Note: the PDK is modified. The flow below ran on ASAP7 with modified .lib files, in which the cells' delays, pin capacitances and power were randomly rescaled. The results are therefore not those of the original ASAP7. The other PDK files (.lef, .gds, wire RC) are unchanged.

<file path="config.mk">
export PLATFORM = asap7
export DESIGN_NAME = mips_muldiv_alu_flat
export DESIGN_NICKNAME = d
export VERILOG_FILES = /design/src/rtl/mips_muldiv_alu_if.sv /design/src/rtl/mips_muldiv_alu.sv /design/src/flat_wrapper.sv
export SDC_FILE = /design/constraint.sdc
export NUM_CORES = 1
export LEC_CHECK = 0
export BUFFER_PORTS_ARGS = -buffer_cell BUFx2_ASAP7_75t_R
export CORE_MARGIN = 1
export CORE_UTILIZATION = 45
export CORNER = WC
export DETAILED_ROUTE_END_ITERATION = 7
export GPL_ROUTABILITY_DRIVEN = 0
export PLACE_DENSITY = 0.65
export SYNTH_ARGS = -nofsm -noshare
export SYNTH_HDL_FRONTEND = slang
export SYNTH_SLANG_ARGS = --single-unit
export TNS_END_PERCENT = 20
export WC_NLDM_LIB_FILES = /design/modified/asap7sc7p5t_AO_RVT_SS_nldm_211120.lib /design/modified/asap7sc7p5t_INVBUF_RVT_SS_nldm_220122.lib /design/modified/asap7sc7p5t_OA_RVT_SS_nldm_211120.lib /design/modified/asap7sc7p5t_SIMPLE_RVT_SS_nldm_211120.lib /design/modified/asap7sc7p5t_SEQ_RVT_SS_nldm_220123.lib
</file>
<file path="constraint.sdc">
# times in ps, capacitances in fF
create_clock -name clk -period 1405 [get_ports clk]
set_clock_uncertainty 10 [all_clocks]
set_input_delay 210.75 -clock clk [delete_from_list [all_inputs] [get_ports clk]]
set_output_delay 210.75 -clock clk [all_outputs]
set_load 1 [all_outputs]
</file>
<file path="src/rtl/mips_muldiv_alu_if.sv">
// Execute-stage request/result bundle for mips_muldiv_alu.
// The master issues operations; the slave (the ALU) returns registered results.
interface mips_muldiv_alu_if #(
    parameter int WIDTH = 32
);
    logic             in_valid;
    logic             in_ready;
    logic [3:0]       op;
    logic [WIDTH-1:0] a;
    logic [WIDTH-1:0] b;
    logic             out_valid;
    logic [WIDTH-1:0] y;
    logic             zero;
    logic             of;

    modport master (
        output in_valid, op, a, b,
        input  in_ready, out_valid, y, zero, of
    );

    modport slave (
        input  in_valid, op, a, b,
        output in_ready, out_valid, y, zero, of
    );
endinterface

</file>
<file path="src/rtl/mips_muldiv_alu.sv">
// Registered MIPS ALU with single-cycle logic/arith ops and iterative
// shift-add multiply / restoring divide into HI/LO.
module mips_muldiv_alu #(
    parameter int WIDTH = 32
) (
    input  logic              clk,
    input  logic              reset,
    mips_muldiv_alu_if.slave  bus
);
    localparam int              CW   = $clog2(WIDTH) + 1;
    localparam logic [CW-1:0]   LAST = CW'(WIDTH - 1);
    localparam logic [WIDTH-1:0] MIN = {1'b1, {(WIDTH-1){1'b0}}};

    typedef enum logic [1:0] {IDLE, ITER, FIX} state_t;

    state_t           r_state;
    logic [CW-1:0]    r_cnt;
    logic [WIDTH-1:0] r_ma, r_mb, r_a;
    logic [WIDTH-1:0] r_phi, r_plo;
    logic [WIDTH-1:0] r_hi, r_lo, r_y;
    logic             r_is_div, r_neg_q, r_neg_r, r_dz, r_ovf;
    logic             r_zero, r_of, r_vld;

    // Returns {of, y} for every op that completes on the accept edge.
    function automatic logic [WIDTH:0] alu_single(
        input logic [3:0]       op,
        input logic [WIDTH-1:0] a,
        input logic [WIDTH-1:0] b,
        input logic [WIDTH-1:0] hi,
        input logic [WIDTH-1:0] lo
    );
        logic [WIDTH-1:0] sum, diff;
        logic             add_of, sub_of;
        sum    = a + b;
        diff   = a - b;
        add_of = (a[WIDTH-1] == b[WIDTH-1]) && (sum[WIDTH-1] != a[WIDTH-1]);
        sub_of = (a[WIDTH-1] != b[WIDTH-1]) && (diff[WIDTH-1] != a[WIDTH-1]);
        case (op)
            4'd0:    return {1'b0, a & b};
            4'd1:    return {1'b0, a | b};
            4'd2:    return {add_of, sum};
            4'd3:    return {{WIDTH{1'b0}}, (a < b)};
            4'd4:    return {1'b0, a & ~b};
            4'd5:    return {1'b0, a | ~b};
            4'd6:    return {sub_of, diff};
            4'd7:    return {{WIDTH{1'b0}}, diff[WIDTH-1] ^ sub_of};
            4'd12:   return {1'b0, hi};
            4'd13:   return {1'b0, lo};
            default: return '0;
        endcase
    endfunction

    logic             w_muldiv, w_div, w_signed_op, w_sa, w_sb;
    logic [WIDTH-1:0] w_mag_a, w_mag_b;
    logic [WIDTH:0]   w_alu;
    logic [WIDTH:0]   w_sum;
    logic [WIDTH:0]   w_rsh;
    logic             w_ge;
    logic [WIDTH-1:0] w_sub;
    logic [2*WIDTH-1:0] w_prod, w_prod_s;
    logic [WIDTH-1:0] w_quo, w_rem, w_fhi, w_flo;
    logic             w_fof;

    assign w_muldiv    = (bus.op[3:2] == 2'b10);
    assign w_div       = bus.op[1];
    assign w_signed_op = ~bus.op[0];
    assign w_sa        = w_signed_op & bus.a[WIDTH-1];
    assign w_sb        = w_signed_op & bus.b[WIDTH-1];
    assign w_mag_a     = w_sa ? -bus.a : bus.a;
    assign w_mag_b     = w_sb ? -bus.b : bus.b;
    assign w_alu       = alu_single(bus.op, bus.a, bus.b, r_hi, r_lo);

    // Multiply step: conditionally add multiplicand to the upper half, shift right.
    assign w_sum = {1'b0, r_phi} + (r_plo[0] ? {1'b0, r_ma} : '0);

    // Divide step: shift the next dividend bit into the partial remainder and trial-subtract.
    assign w_rsh = {r_phi, r_plo[WIDTH-1]};
    assign w_ge  = (w_rsh >= {1'b0, r_mb});
    assign w_sub = w_rsh[WIDTH-1:0] - r_mb;

    assign w_prod   = {r_phi, r_plo};
    assign w_prod_s = r_neg_q ? -w_prod : w_prod;
    assign w_quo    = r_neg_q ? -r_plo : r_plo;
    assign w_rem    = r_neg_r ? -r_phi : r_phi;

    always_comb begin
        w_fhi = w_prod_s[2*WIDTH-1:WIDTH];
        w_flo = w_prod_s[WIDTH-1:0];
        if (r_is_div) begin
            if (r_dz) begin
                w_fhi = r_a;
                w_flo = '1;
            end else begin
                w_fhi = w_rem;
                w_flo = w_quo;
            end
        end
    end

    // Most-negative / -1 already yields LO=MIN, HI=0 from the magnitude path; only the flag is extra.
    assign w_fof = r_is_div & (r_dz | r_ovf);

    always_ff @(posedge clk) begin
        if (reset) begin
            r_state <= IDLE;
            r_cnt   <= '0;
            r_hi    <= '0;
            r_lo    <= '0;
            r_y     <= '0;
            r_zero  <= 1'b1;
            r_of    <= 1'b0;
            r_vld   <= 1'b0;
        end else begin
            r_vld <= 1'b0;
            case (r_state)
                IDLE: begin
                    if (bus.in_valid) begin
                        if (w_muldiv) begin
                            r_ma     <= w_mag_a;
                            r_mb     <= w_mag_b;
                            r_a      <= bus.a;
                            r_phi    <= '0;
                            r_plo    <= w_div ? w_mag_a : w_mag_b;
                            r_is_div <= w_div;
                            r_neg_q  <= w_sa ^ w_sb;
                            r_neg_r  <= w_sa;
                            r_dz     <= (bus.b == '0);
                            r_ovf    <= w_signed_op && (bus.a == MIN) && (bus.b == '1);
                            r_cnt    <= '0;
                            r_state  <= ITER;
                        end else begin
                            r_y    <= w_alu[WIDTH-1:0];
                            r_of   <= w_alu[WIDTH];
                            r_zero <= (w_alu[WIDTH-1:0] == '0);
                            r_vld  <= 1'b1;
                        end
                    end
                end
                ITER: begin
                    if (r_is_div) begin
                        r_phi <= w_ge ? w_sub : w_rsh[WIDTH-1:0];
                        r_plo <= {r_plo[WIDTH-2:0], w_ge};
                    end else begin
                        r_phi <= w_sum[WIDTH:1];
                        r_plo <= {w_sum[0], r_plo[WIDTH-1:1]};
                    end
                    r_cnt <= r_cnt + CW'(1);
                    if (r_cnt == LAST)
                        r_state <= FIX;
                end
                FIX: begin
                    r_hi    <= w_fhi;
                    r_lo    <= w_flo;
                    r_y     <= w_flo;
                    r_zero  <= (w_flo == '0);
                    r_of    <= w_fof;
                    r_vld   <= 1'b1;
                    r_state <= IDLE;
                end
                default: r_state <= IDLE;
            endcase
        end
    end

    assign bus.in_ready  = (r_state == IDLE);
    assign bus.out_valid = r_vld;
    assign bus.y         = r_y;
    assign bus.zero      = r_zero;
    assign bus.of        = r_of;
endmodule

</file>
<file path="src/flat_wrapper.sv">
// flat-port wrapper written by rule: the top's interface ports become plain ports
module mips_muldiv_alu_flat 
#(
    parameter int WIDTH = 32
)
  (clk, reset, bus_in_valid, bus_op, bus_a, bus_b, bus_in_ready, bus_out_valid, bus_y, bus_zero, bus_of);
  mips_muldiv_alu_if #(.WIDTH(WIDTH)) bus_i ();
  input  logic clk;
  input  logic reset;
  input wire logic [$bits(bus_i.in_valid)-1:0] bus_in_valid;
  input wire logic [$bits(bus_i.op)-1:0] bus_op;
  input wire logic [$bits(bus_i.a)-1:0] bus_a;
  input wire logic [$bits(bus_i.b)-1:0] bus_b;
  output wire logic [$bits(bus_i.in_ready)-1:0] bus_in_ready;
  output wire logic [$bits(bus_i.out_valid)-1:0] bus_out_valid;
  output wire logic [$bits(bus_i.y)-1:0] bus_y;
  output wire logic [$bits(bus_i.zero)-1:0] bus_zero;
  output wire logic [$bits(bus_i.of)-1:0] bus_of;
  assign bus_i.in_valid = bus_in_valid;
  assign bus_i.op = bus_op;
  assign bus_i.a = bus_a;
  assign bus_i.b = bus_b;
  assign bus_in_ready = bus_i.in_ready;
  assign bus_out_valid = bus_i.out_valid;
  assign bus_y = bus_i.y;
  assign bus_zero = bus_i.zero;
  assign bus_of = bus_i.of;
  mips_muldiv_alu #(.WIDTH(WIDTH)) u_core (.clk(clk), .reset(reset), .bus(bus_i));
endmodule
</file>
<file path="asap7_excerpts/config.mk">
# From asap7/config.mk (excerpt)
# A value set with ?= is a default, which the design's own settings replace.
export DONT_USE_CELLS          = *x1p*_ASAP7* *xp*_ASAP7*
export DONT_USE_CELLS          += SDF* ICG*
export PLACE_DENSITY ?= 0.60
export MIN_ROUTING_LAYER       ?= M2
export MIN_CLK_ROUTING_LAYER   ?= M4
export MAX_ROUTING_LAYER       ?= M7
</file>
<file path="asap7_excerpts/tech.lef">
# From asap7/lef/asap7_tech_1x_201209.lef (excerpt)
LAYER M1
  TYPE ROUTING ;
  DIRECTION VERTICAL ;
  PITCH 0.036 ;
  WIDTH 0.018 ;
END M1
LAYER M2
  TYPE ROUTING ;
  DIRECTION HORIZONTAL ;
  WIDTH 0.018 ;
  PITCH 0.045 0.036 ;
END M2
LAYER M3
  TYPE ROUTING ;
  DIRECTION VERTICAL ;
  PITCH 0.036 ;
  WIDTH 0.018 ;
END M3
LAYER M4
  TYPE ROUTING ;
  DIRECTION HORIZONTAL ;
  PITCH 0.048 ;
  WIDTH 0.024 ;
END M4
LAYER M5
  TYPE ROUTING ;
  DIRECTION VERTICAL ;
  PITCH 0.048 ;
  WIDTH 0.024 ;
END M5
LAYER M6
  TYPE ROUTING ;
  DIRECTION HORIZONTAL ;
  PITCH 0.064 ;
  WIDTH 0.032 ;
END M6
LAYER M7
  TYPE ROUTING ;
  DIRECTION VERTICAL ;
  PITCH 0.064 ;
  WIDTH 0.032 ;
  TYPE ROUTING ;
  DIRECTION VERTICAL ;
END M7
# From asap7/lef/asap7sc7p5t_28_R_1x_220121a.lef (excerpt)
SITE asap7sc7p5t
  CLASS CORE ;
  SIZE 0.054 BY 0.270 ;
END asap7sc7p5t
</file>
<file path="asap7_excerpts/setRC.tcl">
# From asap7/setRC.tcl (excerpt)
# Resistance in kohm and capacitance in fF, per um of wire. Final timing uses extracted values instead.
set_layer_rc -layer M2 -resistance 4.62311E-02 -capacitance 1.84542E-01
set_layer_rc -layer M3 -resistance 3.63251E-02 -capacitance 1.53955E-01
set_layer_rc -layer M4 -resistance 2.03083E-02 -capacitance 1.89434E-01
set_layer_rc -layer M5 -resistance 1.93005E-02 -capacitance 1.71593E-01
set_layer_rc -layer M6 -resistance 1.18619E-02 -capacitance 1.76146E-01
set_layer_rc -layer M7 -resistance 1.25311E-02 -capacitance 1.47030E-01
set_wire_rc -signal -resistance 3.23151E-02 -capacitance 1.73323E-01
set_wire_rc -clock -resistance 5.13971E-02 -capacitance 1.44549E-01
</file>
<file path="asap7_excerpts/modified/cells.lib">
/* Modified .lib (not the original ASAP7 values) */
/* An excerpt, not the whole library; the values are the modified ones that the flow read. Cells:
   for some kinds of gate, the type with the most total area after synthesis (run 1). Some cells of
   the worst setup path after layout (run 1) are included. Delay tables are given for some arcs of
   that path, cut to the rows and columns near its slews and loads. Of an arc's conditions, only
   those that set its delay on the path are kept. Further tables are examples, with their first few
   index points only. Units and nominal conditions, the same in each file, are given once. Other
   cells, attributes and tables are omitted. */
/* /design/modified/asap7sc7p5t_AO_RVT_SS_nldm_211120.lib (modified) */
library (asap7sc7p5t_AO_RVT_SS_nldm_211120) {
  delay_model : table_lookup;
  capacitive_load_unit (1,ff);
  leakage_power_unit : "1pW";
  time_unit : "1ps";
  voltage_unit : "1V";
  nom_voltage : 0.63;
  lu_table_template (delay_template_7x7_x1) {
    variable_1 : input_net_transition;
    variable_2 : total_output_net_capacitance;
  }
  power_lut_template (power_template_7x7_x1) {
    variable_1 : input_transition_time;
    variable_2 : total_output_net_capacitance;
  }
  cell (AO21x1_ASAP7_75t_R) {
    area : 0.08748;
    leakage_power () {
      value : 1531.75;
    }
    pin (Y) {
      direction : output;
      function : "(A1 * A2) + (B)";
      timing () {
        related_pin : "A1";
        timing_sense : positive_unate;
        timing_type : combinational;
        cell_rise (delay_template_7x7_x1) {
          index_1 ("40, 80");
          index_2 ("1.44, 2.88, 5.76, 11.52");
          values ( \
            "37.8214, 47.4855, 66.1337, 103.036", \
            "44.3527, 54.1674, 73.0159, 109.924" \
          );
        }
      }
      internal_power () {
        related_pin : "B";
        when : "(!A1 * !A2)";
        rise_power (power_template_7x7_x1) {
          index_1 ("5, 10");
          index_2 ("0.72, 1.44");
          values ( \
            "0.0957782, 0.0989202", \
            "0.0930038, 0.0962674" \
          );
        }
      }
    }
    pin (A1) {
      direction : input;
      capacitance : 0.596827;
      rise_capacitance : 0.596827;
      fall_capacitance : 0.58819;
    }
    pin (A2) {
      direction : input;
      capacitance : 0.612772;
      rise_capacitance : 0.612496;
      fall_capacitance : 0.612772;
    }
    pin (B) {
      direction : input;
      capacitance : 0.613804;
      rise_capacitance : 0.609396;
      fall_capacitance : 0.613804;
    }
  }
  cell (AOI22x1_ASAP7_75t_R) {
    area : 0.1458;
    pin (Y) {
      direction : output;
      function : "(!A1 * !B1) + (!A1 * !B2) + (!A2 * !B1) + (!A2 * !B2)";
      timing () {
        related_pin : "B1";
        timing_sense : negative_unate;
        timing_type : combinational;
        when : "(!A1 * !A2 * B2)";
        cell_fall (delay_template_7x7_x1) {
          index_1 ("40, 80");
          index_2 ("2.88, 5.76, 11.52");
          values ( \
            "31.6455, 44.3339, 69.4117", \
            "40.182, 54.6302, 80.0595" \
          );
        }
      }
    }
    pin (A1) {
      direction : input;
      capacitance : 1.14568;
      rise_capacitance : 1.14568;
      fall_capacitance : 1.1305;
    }
    pin (A2) {
      direction : input;
      capacitance : 1.30162;
      rise_capacitance : 1.30162;
      fall_capacitance : 1.3011;
    }
    pin (B1) {
      direction : input;
      capacitance : 1.04531;
      rise_capacitance : 1.04531;
      fall_capacitance : 1.04197;
    }
    pin (B2) {
      direction : input;
      capacitance : 1.20449;
      rise_capacitance : 1.19334;
      fall_capacitance : 1.20449;
    }
  }
}
/* /design/modified/asap7sc7p5t_INVBUF_RVT_SS_nldm_220122.lib (modified) */
library (asap7sc7p5t_INVBUF_RVT_SS_nldm_211120) {
  lu_table_template (delay_template_7x7_x1) {
    variable_1 : input_net_transition;
    variable_2 : total_output_net_capacitance;
  }
  cell (BUFx2_ASAP7_75t_R) {
    area : 0.0729;
    leakage_power () {
      value : 1546.44;
    }
    pin (Y) {
      direction : output;
      function : "A";
      timing () {
        related_pin : "A";
        timing_sense : positive_unate;
        timing_type : combinational;
        cell_rise (delay_template_7x7_x1) {
          index_1 ("5, 10, 20");
          index_2 ("1.44, 2.88, 5.76");
          values ( \
            "23.1867, 28.2196, 37.3971", \
            "24.989, 30.0443, 39.1275", \
            "28.4021, 33.4119, 42.5979" \
          );
        }
      }
    }
    pin (A) {
      direction : input;
      capacitance : 0.450785;
      rise_capacitance : 0.450785;
      fall_capacitance : 0.450674;
    }
  }
  cell (INVx1_ASAP7_75t_R) {
    area : 0.04374;
    leakage_power () {
      value : 487.939;
    }
    pin (Y) {
      direction : output;
      function : "!A";
      timing () {
        related_pin : "A";
        timing_sense : negative_unate;
        timing_type : combinational;
        cell_rise (delay_template_7x7_x1) {
          index_1 ("5, 10, 20");
          index_2 ("0.72, 1.44, 2.88");
          values ( \
            "10.5322, 15.5007, 25.3114", \
            "12.4078, 17.4106, 27.2326", \
            "16.1226, 21.2305, 31.0745" \
          );
        }
      }
    }
    pin (A) {
      direction : input;
      capacitance : 0.54404;
      rise_capacitance : 0.54404;
      fall_capacitance : 0.543425;
    }
  }
}
/* /design/modified/asap7sc7p5t_OA_RVT_SS_nldm_211120.lib (modified) */
library (asap7sc7p5t_OA_RVT_SS_nldm_211120) {
  lu_table_template (delay_template_7x7_x1) {
    variable_1 : input_net_transition;
    variable_2 : total_output_net_capacitance;
  }
  cell (OA211x2_ASAP7_75t_R) {
    area : 0.11664;
    leakage_power () {
      value : 1548.86;
    }
    pin (Y) {
      direction : output;
      function : "(A1 * B * C) + (A2 * B * C)";
    }
    pin (A1) {
      direction : input;
      capacitance : 0.479669;
      rise_capacitance : 0.477057;
      fall_capacitance : 0.479669;
    }
    pin (A2) {
      direction : input;
      capacitance : 0.510287;
      rise_capacitance : 0.510287;
      fall_capacitance : 0.50981;
    }
    pin (B) {
      direction : input;
      capacitance : 0.386839;
      rise_capacitance : 0.386839;
      fall_capacitance : 0.381531;
    }
    pin (C) {
      direction : input;
      capacitance : 0.397665;
      rise_capacitance : 0.397665;
      fall_capacitance : 0.390365;
    }
  }
  cell (OA21x2_ASAP7_75t_R) {
    area : 0.10206;
    pin (Y) {
      direction : output;
      function : "(A1 * B) + (A2 * B)";
      timing () {
        related_pin : "A2";
        timing_sense : positive_unate;
        timing_type : combinational;
        cell_fall (delay_template_7x7_x1) {
          index_1 ("5, 10, 20");
          index_2 ("1.44, 2.88");
          values ( \
            "61.0751, 69.9594", \
            "63.0193, 71.9136", \
            "67.6153, 76.518" \
          );
        }
      }
    }
    pin (A1) {
      direction : input;
      capacitance : 0.543785;
      rise_capacitance : 0.538831;
      fall_capacitance : 0.543785;
    }
    pin (A2) {
      direction : input;
      capacitance : 0.575499;
      rise_capacitance : 0.575499;
      fall_capacitance : 0.574674;
    }
    pin (B) {
      direction : input;
      capacitance : 0.563504;
      rise_capacitance : 0.563504;
      fall_capacitance : 0.55708;
    }
  }
}
/* /design/modified/asap7sc7p5t_SIMPLE_RVT_SS_nldm_211120.lib (modified) */
library (asap7sc7p5t_SIMPLE_RVT_SS_nldm_211120) {
  lu_table_template (delay_template_7x7_x1) {
    variable_1 : input_net_transition;
    variable_2 : total_output_net_capacitance;
  }
  power_lut_template (power_template_7x7_x1) {
    variable_1 : input_transition_time;
    variable_2 : total_output_net_capacitance;
  }
  cell (AND2x2_ASAP7_75t_R) {
    area : 0.08748;
    leakage_power () {
      value : 1784.18;
    }
    pin (Y) {
      direction : output;
      function : "(A * B)";
    }
    pin (A) {
      direction : input;
      capacitance : 0.528045;
      rise_capacitance : 0.528045;
      fall_capacitance : 0.515842;
    }
    pin (B) {
      direction : input;
      capacitance : 0.578658;
      rise_capacitance : 0.578068;
      fall_capacitance : 0.578658;
    }
  }
  cell (AND4x1_ASAP7_75t_R) {
    area : 0.10206;
    pin (Y) {
      direction : output;
      function : "(A * B * C * D)";
      timing () {
        related_pin : "C";
        timing_sense : positive_unate;
        timing_type : combinational;
        cell_fall (delay_template_7x7_x1) {
          index_1 ("20, 40, 80");
          index_2 ("0.72, 1.44");
          values ( \
            "36.9357, 42.3237", \
            "45.5917, 51.0102", \
            "57.5713, 63.3191" \
          );
        }
      }
    }
    pin (A) {
      direction : input;
      capacitance : 0.652612;
      rise_capacitance : 0.651836;
      fall_capacitance : 0.652612;
    }
    pin (B) {
      direction : input;
      capacitance : 0.60291;
      rise_capacitance : 0.60291;
      fall_capacitance : 0.592516;
    }
    pin (C) {
      direction : input;
      capacitance : 0.598625;
      rise_capacitance : 0.598625;
      fall_capacitance : 0.586422;
    }
    pin (D) {
      direction : input;
      capacitance : 0.621248;
      rise_capacitance : 0.621248;
      fall_capacitance : 0.607466;
    }
  }
  cell (FAx1_ASAP7_75t_R) {
    area : 0.20412;
    pin (CON) {
      direction : output;
      function : "(!A * !B) + (!A * !CI) + (!B * !CI)";
      timing () {
        related_pin : "B";
        timing_sense : negative_unate;
        timing_type : combinational;
        when : "(A * !CI)";
        cell_fall (delay_template_7x7_x1) {
          index_1 ("160, 320");
          index_2 ("1.44, 2.88, 5.76");
          values ( \
            "81.3327, 103.441, 138.529", \
            "108.558, 138.008, 185.786" \
          );
        }
      }
    }
    pin (SN) {
      direction : output;
      function : "(A * B * !CI) + (A * !B * CI) + (!A * B * CI) + (!A * !B * !CI)";
    }
    pin (A) {
      direction : input;
      capacitance : 1.96726;
      rise_capacitance : 1.96726;
      fall_capacitance : 1.9634;
    }
    pin (B) {
      direction : input;
      capacitance : 2.15253;
      rise_capacitance : 2.15134;
      fall_capacitance : 2.15253;
    }
    pin (CI) {
      direction : input;
      capacitance : 1.63344;
      rise_capacitance : 1.62805;
      fall_capacitance : 1.63344;
    }
  }
  cell (MAJx2_ASAP7_75t_R) {
    area : 0.13122;
    leakage_power () {
      value : 1829.64;
    }
    pin (Y) {
      direction : output;
      function : "(A * B) + (A * C) + (B * C)";
    }
    pin (A) {
      direction : input;
      capacitance : 0.65038;
      rise_capacitance : 0.650045;
      fall_capacitance : 0.65038;
    }
    pin (B) {
      direction : input;
      capacitance : 1.22409;
      rise_capacitance : 1.21426;
      fall_capacitance : 1.22409;
    }
    pin (C) {
      direction : input;
      capacitance : 1.03267;
      rise_capacitance : 1.03267;
      fall_capacitance : 1.03067;
    }
  }
  cell (NAND2x1_ASAP7_75t_R) {
    area : 0.08748;
    leakage_power () {
      value : 1019.9;
    }
    pin (Y) {
      direction : output;
      function : "(!A) + (!B)";
      timing () {
        related_pin : "A";
        timing_sense : negative_unate;
        timing_type : combinational;
        cell_rise (delay_template_7x7_x1) {
          index_1 ("5, 10");
          index_2 ("0.72, 1.44");
          values ( \
            "17.0587, 22.4678", \
            "18.9325, 24.388" \
          );
        }
      }
    }
    pin (A) {
      direction : input;
      capacitance : 1.12838;
      rise_capacitance : 1.12838;
      fall_capacitance : 1.08875;
    }
    pin (B) {
      direction : input;
      capacitance : 1.12782;
      rise_capacitance : 1.12771;
      fall_capacitance : 1.12782;
    }
  }
  cell (NOR2x1_ASAP7_75t_R) {
    area : 0.08748;
    leakage_power () {
      value : 1014.4;
    }
    pin (Y) {
      direction : output;
      function : "(!A * !B)";
      timing () {
        related_pin : "A";
        timing_sense : negative_unate;
        timing_type : combinational;
        cell_rise (delay_template_7x7_x1) {
          index_1 ("5, 10");
          index_2 ("0.72, 1.44");
          values ( \
            "23.5665, 31.4252", \
            "26.3248, 34.2418" \
          );
        }
      }
    }
    pin (A) {
      direction : input;
      capacitance : 0.846185;
      rise_capacitance : 0.821783;
      fall_capacitance : 0.846185;
    }
    pin (B) {
      direction : input;
      capacitance : 0.860089;
      rise_capacitance : 0.860089;
      fall_capacitance : 0.858538;
    }
  }
  cell (OR3x1_ASAP7_75t_R) {
    area : 0.08748;
    leakage_power () {
      value : 757.096;
    }
    pin (Y) {
      direction : output;
      function : "(A) + (B) + (C)";
    }
    pin (A) {
      direction : input;
      capacitance : 0.554671;
      rise_capacitance : 0.554671;
      fall_capacitance : 0.553923;
    }
    pin (B) {
      direction : input;
      capacitance : 0.516012;
      rise_capacitance : 0.509352;
      fall_capacitance : 0.516012;
    }
    pin (C) {
      direction : input;
      capacitance : 0.516538;
      rise_capacitance : 0.507515;
      fall_capacitance : 0.516538;
    }
  }
  cell (OR4x1_ASAP7_75t_R) {
    area : 0.10206;
    pin (Y) {
      direction : output;
      function : "(A) + (B) + (C) + (D)";
      timing () {
        related_pin : "D";
        timing_sense : positive_unate;
        timing_type : combinational;
        cell_fall (delay_template_7x7_x1) {
          index_1 ("40, 80");
          index_2 ("0.72, 1.44");
          values ( \
            "92.4509, 101.749", \
            "100.51, 109.926" \
          );
        }
      }
    }
    pin (A) {
      direction : input;
      capacitance : 0.559528;
      rise_capacitance : 0.559528;
      fall_capacitance : 0.556682;
    }
    pin (B) {
      direction : input;
      capacitance : 0.514979;
      rise_capacitance : 0.508516;
      fall_capacitance : 0.514979;
    }
    pin (C) {
      direction : input;
      capacitance : 0.510912;
      rise_capacitance : 0.502926;
      fall_capacitance : 0.510912;
    }
    pin (D) {
      direction : input;
      capacitance : 0.530195;
      rise_capacitance : 0.520444;
      fall_capacitance : 0.530195;
    }
  }
  cell (XNOR2x2_ASAP7_75t_R) {
    area : 0.16038;
    leakage_power () {
      value : 4034.35;
    }
    pin (Y) {
      direction : output;
      function : "(A * B) + (!A * !B)";
      timing () {
        related_pin : "A";
        timing_sense : positive_unate;
        timing_type : combinational;
        when : "B";
        cell_rise (delay_template_7x7_x1) {
          index_1 ("5, 10");
          index_2 ("1.44, 2.88, 5.76");
          values ( \
            "34.1595, 40.4636, 51.356", \
            "35.5771, 41.8835, 52.777" \
          );
        }
      }
      internal_power () {
        related_pin : "B";
        when : "!A";
        rise_power (power_template_7x7_x1) {
          index_1 ("5, 10, 20");
          index_2 ("1.44, 2.88, 5.76");
          values ( \
            "0.527563, 0.53509, 0.542377", \
            "0.522736, 0.530104, 0.537418", \
            "0.517974, 0.525385, 0.532736" \
          );
        }
      }
    }
    pin (A) {
      direction : input;
      capacitance : 1.01948;
      rise_capacitance : 1.01856;
      fall_capacitance : 1.01948;
    }
    pin (B) {
      direction : input;
      capacitance : 0.970434;
      rise_capacitance : 0.970434;
      fall_capacitance : 0.874222;
    }
  }
}
/* /design/modified/asap7sc7p5t_SEQ_RVT_SS_nldm_220123.lib (modified) */
library (asap7sc7p5t_SEQ_RVT_SS_nldm_220123) {
  lu_table_template (delay_template_7x7) {
    variable_1 : input_net_transition;
    variable_2 : total_output_net_capacitance;
  }
  power_lut_template (passive_power_template_7x1) {
    variable_1 : input_transition_time;
  }
  cell (DFFHQNx1_ASAP7_75t_R) {
    area : 0.2916;
    leakage_power () {
      value : 2959.35;
    }
    pin (QN) {
      direction : output;
      function : "IQN";
    }
    pin (CLK) {
      direction : input;
      capacitance : 0.46897;
      rise_capacitance : 0.468895;
      fall_capacitance : 0.46897;
      internal_power () {
        when : "(!D * !QN)";
        fall_power (passive_power_template_7x1) {
          index_1 ("5, 10");
          values ( \
            "0.451302, 0.449199" \
          );
        }
      }
    }
    pin (D) {
      direction : input;
      capacitance : 0.550962;
      rise_capacitance : 0.550962;
      fall_capacitance : 0.54459;
    }
    ff (IQN,IQNN) {
      clocked_on : "CLK";
      next_state : "!D";
    }
  }
  cell (DFFHQNx3_ASAP7_75t_R) {
    area : 0.32076;
    pin (QN) {
      direction : output;
      function : "IQN";
      timing () {
        related_pin : "CLK";
        timing_sense : non_unate;
        timing_type : rising_edge;
        cell_fall (delay_template_7x7) {
          index_1 ("20, 40");
          index_2 ("1.44, 2.88, 5.76");
          values ( \
            "190.327, 204.127, 226.288", \
            "202.669, 216.498, 238.637" \
          );
        }
      }
    }
    pin (CLK) {
      direction : input;
      capacitance : 0.469848;
      rise_capacitance : 0.469848;
      fall_capacitance : 0.469196;
    }
    pin (D) {
      direction : input;
      capacitance : 0.551292;
      rise_capacitance : 0.551292;
      fall_capacitance : 0.544892;
    }
    ff (IQN,IQNN) {
      clocked_on : "CLK";
      next_state : "!D";
    }
  }
}
</file>
Results with the modified .lib:
; ---- Word level (Yosys, flattened, before mapping)
; Index checks and enable logic that the tools add are counted.
[totals]
reg_bits = 272
out_inout_bits = 36
[op_classes]
add_sub_neg = 10
mux = 40
magnitude_cmp = 2
n_eq_ne = 23
bitwise = 13
reduce_logical = 16
[ops]
columns = op, n
row1 = $mux W32, 19
row2 = $pmux W33 S10, 1
row3 = $pmux W32 S2, 3
row4 = $neg A32 Y32, 4
row5 = $logic_not A32 Y1, 3
row6 = $and A32 B32 Y32, 2
row7 = $eq A32 B32 Y1 const B, 2
row8 = $mux W64, 1
row9 = $neg A64 Y64, 1
row10 = $or A32 B32 Y32, 2
row11 = $sub A32 B32 Y32, 2
row12 = $add A32 B33 Y33, 1
row13 = $ge A33 B32 Y1, 1
row14 = $add A32 B32 Y32, 1
row15 = $lt A32 B32 Y1, 1
row16 = $not A32 Y32, 1
row17 = $eq A4 B3 Y1 const B, 4
row18 = $mux W6, 2
row19 = $pmux W6 S2, 1
row20 = $reduce_and A3 Y1, 3
row21 = $eq A4 B2 Y1 const B, 2
row22 = $eq A4 B4 Y1 const B, 2
row23 = $reduce_and A4 Y1, 2
row24 = $add A6 B1 Y6 const B, 1
row25 = 20 further kinds, 42

; ---- Logic depth before layout (Yosys ltp)
; Gate-level depths: netlist (run 1).
[depth]
word_depth = 9
mapped_depth = 23
ltp_nobuf = 16

; ---- Least setup slack after synthesis (run 1)
; Ideal clock, no wire load.
[synth_path]
path_type = register to register
start = register u_core.r_plo[0]
end = register u_core.r_phi[30]
stages_incl_launch_ff = 24
arrival_ps = 1487.2
slack_ps = -145.6
required_ps = 1341.6
setup_ps = 53.4
path_cell_list = DFFHQNx1 > BUFx2 > BUFx2 > BUFx2 > BUFx2 > BUFx2 > BUFx2 > BUFx2 > BUFx2 > OR2x2 > FAx1 > FAx1 > OA21x2 > OA222x2 > AOI221x1 > AND3x1 > AO21x1 > AO21x1 > AO21x1 > AO32x1 > AOI22x1 > OR4x1 > AND4x1 > OA21x2
[synth_via]
elab_chain_cells = 4
[synth_lines]
columns = element, line_no
row1 = start: declaration, mips_muldiv_alu.sv:19  ; logic [WIDTH-1:0] r_phi, r_plo;
row2 = start signal: assignment, mips_muldiv_alu.sv:123  ; r_plo <= w_div ? w_mag_a : w_mag_b;
row3 = start signal: assignment, mips_muldiv_alu.sv:142  ; r_plo <= {r_plo[WIDTH-2:0], w_ge};
row4 = start signal: assignment, mips_muldiv_alu.sv:145  ; r_plo <= {w_sum[0], r_plo[WIDTH-1:1]};
row5 = $mux W32, mips_muldiv_alu.sv:74  ; assign w_sum = {1'b0, r_phi} + (r_plo[0] ? {1'b0, r_ma} : '0);
row6 = $add A32 B33 Y33, mips_muldiv_alu.sv:74
row7 = $mux W32, mips_muldiv_alu.sv:140  ; if (r_is_div) begin
row8 = $pmux W32 S2, mips_muldiv_alu.sv:115  ; case (r_state)
row9 = end signal: assignment, mips_muldiv_alu.sv:141  ; r_phi <= w_ge ? w_sub : w_rsh[WIDTH-1:0];
row10 = end signal: assignment, mips_muldiv_alu.sv:144  ; r_phi <= w_sum[WIDTH:1];
row11 = end: declaration, mips_muldiv_alu.sv:19
; Every way passes these cells.
; A chain may end at the register's enable or synchronous reset.

; ---- Final worst setup path (run 1)
; Same ends and word-level chain as after synthesis.

; ---- Cells and area after synthesis (run 1), for the excerpt's cell types
[synth_cell_usage]
columns = cell, n, area_um2
row1 = DFFHQNx1, 271, 79.024
row2 = XNOR2x2, 293, 46.991
row3 = AO21x1, 379, 33.155
row4 = AND2x2, 277, 24.232
row5 = BUFx2, 315, 22.964
row6 = OA211x2, 167, 19.479
row7 = NOR2x1, 208, 18.196
row8 = NAND2x1, 194, 16.971
row9 = OA21x2, 143, 14.595
row10 = INVx1, 255, 11.154
row11 = MAJx2, 73, 9.579
row12 = OR3x1, 96, 8.398
row13 = AND4x1, 70, 7.144
row14 = OR4x1, 30, 3.062
row15 = FAx1, 6, 1.225
row16 = AOI22x1, 5, 0.729
row17 = other types (24), 752, 94.435
row18 = total, 3534, 411.331

; ---- Worst setup path after layout (run 1), arc by arc
; Loads are pin plus wire capacitance. Wire resistance can move a delay away from a plain table lookup.
[layout_path_start]
path_type = register to register
launch_clock_arrival_ps = 125.9
[layout_arcs]
columns = cell, arc, edge_in_out, wire_delay_in_ps, input_transition_ps, load_cap_fF, arc_delay_ps
row1 = DFFHQNx3, CLK to QN, rise to fall, 0.0, 23.4, 1.70, 194.9
row2 = OR3x1, C to Y, fall to fall, 0.1, 81.5, 3.00, 105.2
row3 = FAx1, B to CON, fall to rise, 0.2, 64.0, 5.00, 119.2
row4 = FAx1, B to CON, rise to fall, 1.2, 213.2, 3.04, 117.0
row5 = OA21x2, A1 to Y, fall to fall, 0.3, 131.5, 0.54, 94.2
row6 = OA222x2, B2 to Y, fall to fall, 0.0, 28.5, 2.34, 93.2
row7 = AOI221x1, B1 to Y, fall to rise, 0.3, 43.9, 1.90, 39.7
row8 = AND3x1, B to Y, rise to rise, 0.1, 67.8, 1.52, 71.2
row9 = AO21x2, A1 to Y, rise to rise, 0.2, 42.5, 5.38, 52.5
row10 = AO21x1, A1 to Y, rise to rise, 1.1, 47.4, 3.23, 50.7
row11 = AO21x1, A1 to Y, rise to rise, 0.6, 53.8, 2.34, 46.0
row12 = AO32x1, A1 to Y, rise to rise, 0.4, 41.0, 2.52, 56.6
row13 = AOI22x1, B1 to Y, rise to fall, 0.4, 46.9, 4.12, 38.4
row14 = OR4x1, D to Y, fall to fall, 0.9, 54.4, 0.78, 96.2
row15 = AND4x1, C to Y, fall to fall, 0.1, 38.3, 0.64, 44.2
row16 = OA21x2, A2 to Y, fall to fall, 0.0, 18.0, 0.62, 61.6
[layout_capture]
arrival_ps = 1412.7
required_ps = 1500.8
slack_ps = 88.2

Results with the modified .lib:
==> results of run 1 <==
==> kinds of logic (layout without fill, tap and decap cells) <==
group                      count (synthesis)  count (layout)
and+or+nand+nor                         1143            1143
xor gates and xnor gates                 385             385
adders and majority gates                 79              79
buffers and inverters                    575             514
AOI/OAI and AO/OA                       1081            1081
DFF                                      271             271
==> metrics by stage <==
stage / util, % / instances / area (sq um) / TNS (ps) / hold WS, ps
after floorplan: - / 3534 / 412 / 0 / 117
after global placement: 45.9 / 3713 / 415 / 0 / 126
after detailed placement: 45.9 / 3713 / 415 / -1.41 / 127
after CTS: 46.9 / 3751 / 424 / 0 / 119
after global routing: 46.9 / 3751 / 424 / 0 / 120
final: 46.9 / 3751 / 424 / 0 / 124
==> flip-flops by register name, indices dropped and copies added, names as in the netlist, 2 cells and up <==
| register | cells |
|---|---|
| u_core.r_lo | 32 |
| u_core.r_state | 2 |
| u_core.r_phi | 32 |
| u_core.r_a | 32 |
| u_core.r_plo | 32 |
| u_core.r_mb | 32 |
| u_core.r_ma | 31 |
| u_core.r_hi | 32 |
| u_core.bus.y | 32 |
| u_core.r_cnt | 6 |
==> worst max-delay path, delay by kind of cell, from the launching register on <==
family | cells | cell delay [ps]
compound gates | 9 | 533
fa+ha+maj | 2 | 236
flops | 1 | 195
simple gates | 4 | 317
==> how the worst max path moves through the flow <==
stage	from	slack (ps)	depth (start not counted)	to
floorplan	u_core.r_plo[0]	0.5	22	u_core.r_phi[30]
global placement	bus_a[4]	2	13	u_core.r_plo[30]
detailed placement	bus_a[4]	-1	13	u_core.r_plo[30]
CTS	u_core.r_plo[0]	93	15	u_core.r_phi[30]
global route	u_core.r_plo[0]	49	15	u_core.r_phi[30]
finish	u_core.r_plo[0]	88	15	u_core.r_phi[30]
==> cells in the mapped netlist, types with 96 or more instances <==
master | number | area, sq um
INVx1 | 255 | 11.2
DFFHQNx1 | 271 | 79.0
AND2x2 | 277 | 24.2
NAND2x1 | 194 | 17.0
BUFx2 | 315 | 23.0
OA211x2 | 167 | 19.5
AND3x1 | 149 | 13.0
XNOR2x2 | 293 | 47.0
OR3x1 | 96 | 8.40
NOR2x1 | 208 | 18.2
OA21x2 | 143 | 14.6
AOI21x1 | 106 | 12.4
AO21x1 | 379 | 33.2
==> where the power goes <==
| part | switching (mW) | internal (mW) | leakage, nW |
|---|---|---|---|
| sequential | 0.0469 | 0.237 | 741 |
| combinational | 0.359 | 0.448 | 3560 |
| clock | 0.0790 | 0.0907 | 144 |
| total | 0.485 | 0.776 | 4450 |
==> area by class of cell <==
cell class	count	area (sq um)	share of cell area [%]
clock inverters	9	1.63	0.385
multi-input cells	2688	298	70.2
flip-flops and latches	271	79.3	18.7
clock buffers	29	7.49	1.77
well taps	278	8.11	1.91
inverters	255	11.2	2.65
repair buffers	221	18.6	4.38
==> routing by layer <==
layer  track usage, %  up-vias  wire length (um)
M2               31.8    18545              4480
M4               3.94      207              1480
M5               1.71        6               250
M1                  -    12140                 -
M6                  0        0                29
M3               26.7     2342              5730
M7                  0        -                 0
==> impl_metrics.env, run 1 <==
export IMPL_die_w_um=32.2
export IMPL_arrival_ps=1413
export IMPL_yosys_warnings=1
export IMPL_die_area_sq_um=1040
export IMPL_synth_nets=3611
export IMPL_grt_max_degree=69
export IMPL_finalPower_mw=1.27
export IMPL_hp_start="bus_a[6]"
export IMPL_wl_per_cell_um=3.19
export IMPL_final_cell_mix="AO21x1, XNOR2x2, AND2x2, DFFHQNx1, INVx1"
export IMPL_clockBufferDepth=3
export IMPL_drive_gt1_share_pct=42.2
export IMPL_cts_root_buf="BUFx8"
export IMPL_reg2reg_depth=15
export IMPL_ys_seq_area_share_pct=19.2
export IMPL_rows=111
export IMPL_p_leak_nw=4450
export IMPL_clk_latency_ps=126
export IMPL_pwr_density_cell_nw_per_um2=2980
export IMPL_r2r_end="u_core.r_phi[30]"
export IMPL_hold_class="input pin to register"
export IMPL_synth_comb_area_leader="compound AO/OA/AOI/OAI gates"
export IMPL_cts_setup_buffers=0
export IMPL_grt_pass1_wl_um=17100
export IMPL_cts_made_buffers=21
export IMPL_cp_max_fo=4
export IMPL_whs_path_depth=2
export IMPL_r2r_start="u_core.r_plo[0]"
export IMPL_syn_instance_count=3534
export IMPL_fillers=4852
export IMPL_synth_compound_area_share_pct=29.7
export IMPL_max_slew_margin_pct=9.67
export IMPL_ioPinCount=107
export IMPL_worst_pin_slew_ps=289
export IMPL_ys_ff_latch=271
export IMPL_synth_cell_types=40
export IMPL_hold_path_endpoint="u_core.r_a[6]"
export IMPL_grt_remaining_overflow=0
export IMPL_port_buffers=106
export IMPL_yosys_area_share_simple_pct=25.1
export IMPL_synth_ff_type="DFFHQNx1"
export IMPL_worst_path_max_delay_cell="DFFHQNx3"
export IMPL_cts_tree="built"
export IMPL_setup_viol=0
export IMPL_status="complete, no violations"
export IMPL_path_class="register to register"
export IMPL_maxCapViolCount=0
export IMPL_crit_path_start_kind="register"
export IMPL_synth_xor_area_share_pct=15.0
export IMPL_synth_fa_ha_area_share_pct=2.63
export IMPL_finalCritPeriodShare_pct=93.7
export IMPL_vias=33240
export IMPL_diodes=0
export IMPL_ir_drop_uv=1490
export IMPL_start_util_pct=45.5
export IMPL_first_pass_iters=5
export IMPL_grtUsageTotal_pct=13.2
export IMPL_max_freq_ghz=0.759
export IMPL_hold_viol_final=0
export IMPL_ys_async_sr_fraction_pct=0
export IMPL_wirelength_um=12000
export IMPL_setup_slack_ps=88.2
export IMPL_rsz0062_at_grt="false"
export IMPL_ant_nets=0
export IMPL_dpl_hpwl_um=9190
export IMPL_grt_pass1_vias=27974
export IMPL_ctsResizeCount=0
export IMPL_netlist_area_sq_um=411
export IMPL_required_ps=1501
export IMPL_dp_slack_ps=-1.41
export IMPL_drc=0
export IMPL_syn_area_per_cell_sq_um=0.116
export IMPL_layout_commonest_cell="AO21x1"
export IMPL_synthToLayoutAreaGrowth_pct=3.11
export IMPL_cts_sinks=271
export IMPL_die_h_um=32.2
export IMPL_hold_buffers=0
export IMPL_path_cells="OR3x1 > FAx1 > FAx1 > OA21x2 > OA222x2 > AOI221x1 > AND3x1 > AO21x2 > AO21x1 > AO21x1 > AO32x1 > AOI22x1 > OR4x1 > AND4x1 > OA21x2"
export IMPL_rrSetupSlack_ps=88
export IMPL_h_tree_depth=1
export IMPL_final_nets=3535
export IMPL_cp_end_kind="register"
export IMPL_cp_slowest_stage_delay_ps=195
export IMPL_drv_slew=0
export IMPL_core_area_sq_um=905
export IMPL_fin_crit_ps=1317
export IMPL_drt_iter0_markers=830
export IMPL_drt_vias_per_instance=8.86
export IMPL_clkSlewWorstSetupHoldPaths_ps=23
(Power assumes the default switching activity.)
==> run 2: changes to the inputs <==
REMOVE_ABC_BUFFERS = 1   (was not set)
Results with the modified .lib:
==> run 2 against run 1 <==
Combinational power rose by 0.9%. Routed wire length grew 1.5%. Sequential cell count unchanged. Critical path depth stayed put. Cell count grew 0.24%. First-iteration DRC count increased by 6.6%. Via count grew 0.57%. Maximum frequency is 1.2% lower. Sequential power fell by 2%. Worst hold slack got worse by 7.3 ps. Largest power group unchanged. Highest routed layer is now M5.
==> impl_metrics.env, run 2 (synthesis gave the netlist of run 1 again) <==
export IMPL_rsz0062_at_grt="false"
export IMPL_synthToLayoutAreaGrowth_pct=3.13
export IMPL_final_nets=3546
export IMPL_layout_commonest_cell="AO21x1"
export IMPL_ir_drop_uv=1260
export IMPL_hold_class="input pin to register"
export IMPL_grtUsageTotal_pct=13.5
export IMPL_cts_root_buf="BUFx8"
export IMPL_worst_pin_slew_ps=269
export IMPL_required_ps=1498
export IMPL_max_slew_margin_pct=15.8
export IMPL_ant_nets=0
export IMPL_hold_buffers=0
export IMPL_ioPinCount=107
export IMPL_grt_max_degree=85
export IMPL_clkSlewWorstSetupHoldPaths_ps=21
export IMPL_cts_tree="built"
export IMPL_cts_setup_buffers=0
export IMPL_drv_slew=0
export IMPL_die_h_um=32.2
export IMPL_wl_m2_um=4670
export IMPL_start_util_pct=45.5
export IMPL_setup_slack_ps=72.3
export IMPL_grt_pass1_vias=27872
export IMPL_h_tree_depth=1
export IMPL_hold_viol_final=0
export IMPL_status="complete, no violations"
export IMPL_drt_vias_per_instance=8.89
export IMPL_path_class="register to register"
export IMPL_final_core_util_pct=46.9
export IMPL_finalCritPeriodShare_pct=94.9
export IMPL_clk_latency_ps=122
export IMPL_fin_crit_ps=1333
export IMPL_drive_gt1_share_pct=42.3
export IMPL_m4_wirelength_um=1400
export IMPL_maxCapViolCount=0
export IMPL_grt_remaining_overflow=0
export IMPL_first_pass_iters=4
export IMPL_stdcell_area_sq_um=424
export IMPL_drc=0
export IMPL_diodes=0
export IMPL_dp_slack_ps=7.48
export IMPL_rows=111
export IMPL_setup_viol=0
export IMPL_clockBufferDepth=3
export IMPL_p_leak_nw=4450
export IMPL_die_w_um=32.2
export IMPL_max_freq_ghz=0.750
export IMPL_finalPower_mw=1.25
export IMPL_cts_made_buffers=20
export IMPL_arrival_ps=1426
export IMPL_dpl_hpwl_um=9380
export IMPL_core_area_sq_um=905
export IMPL_cts_sinks=271
export IMPL_cp_end_kind="register"
export IMPL_vias=33431
export IMPL_cp_max_fo=5
export IMPL_drt_iter0_markers=885
export IMPL_crit_path_start_kind="register"
export IMPL_wl_m3_um=5810
export IMPL_wirelength_um=12200
export IMPL_wl_per_cell_um=3.23
export IMPL_port_buffers=106
export IMPL_place_area_sq_um=416
export IMPL_grt_pass1_wl_um=17300
export IMPL_pwr_density_cell_nw_per_um2=2960
export IMPL_die_area_sq_um=1040
export IMPL_final_cell_mix="AO21x1, XNOR2x2, AND2x2, DFFHQNx1, INVx1"
export IMPL_ctsResizeCount=0
[run 2: metrics by stage]
stage	hold slack [ps]	TNS (ps)	std cells
2_1_floorplan	117	-156052	3214
3_3_place_gp	127	0	3725
3_5_place_dp	128	0	3725
4_1_cts	113	0	3760
5_1_grt	112	0	3760
6_report	117	0	3760
[run 2: final cells by class]
| type | instances | area (sq um) |
|---|---|---|
| clock inverter | 5 | 0.671 |
| tap | 278 | 8.11 |
| fill | 4862 | 480 |
| sequential | 271 | 79.3 |
| timing repair buffer | 233 | 19.8 |
| inverter | 255 | 11.2 |
| multi-input combinational | 2688 | 298 |
| clock buffer | 30 | 7.41 |
[run 2: routing by layer]
metal | part of all wire [%] | GRT usage (%)
M6 | 0 | 0
M4 | 11 | 2.24
M2 | 38 | 33.8
M5 | 2.3 | 2.04
M7 | 0 | 0
M3 | 48 | 27.4
[run 2: worst max-delay path, cell delays in order (launching register included)]
cell and delay [ps]:
DFFHQNx3 213, OR3x1 107, FAx1 98, FAx1 110
OA21x2 105, OA222x2 97, AOI221x1 42, AND3x1 71
AO21x1 63, AO21x1 55, AO21x1 44, AO32x1 55
AOI22x1 41, OR4x1 94, AND4x1 43, OA21x2 62
[run 2: where the power goes]
part | switching [mW] | internal (mW)
logic | 0.367 | 0.447
registers | 0.0417 | 0.237
clock network | 0.0718 | 0.0861
[run 2: worst paths after layout]
| check | startpoint | to | slack (ps) | cells after the start |
|---|---|---|---|---|
| worst max-delay path | u_core.r_plo[0] | u_core.r_phi[30] | 72 | 15 |
| worst min-delay path | bus_a[6] | u_core.r_a[6] | 117 | 2 |
| worst max register to register | u_core.r_plo[0] | u_core.r_phi[30] | 72 | 15 |
| worst min register to register | u_core.r_ma[1] | u_core.r_ma[1] | 126 | 1 |
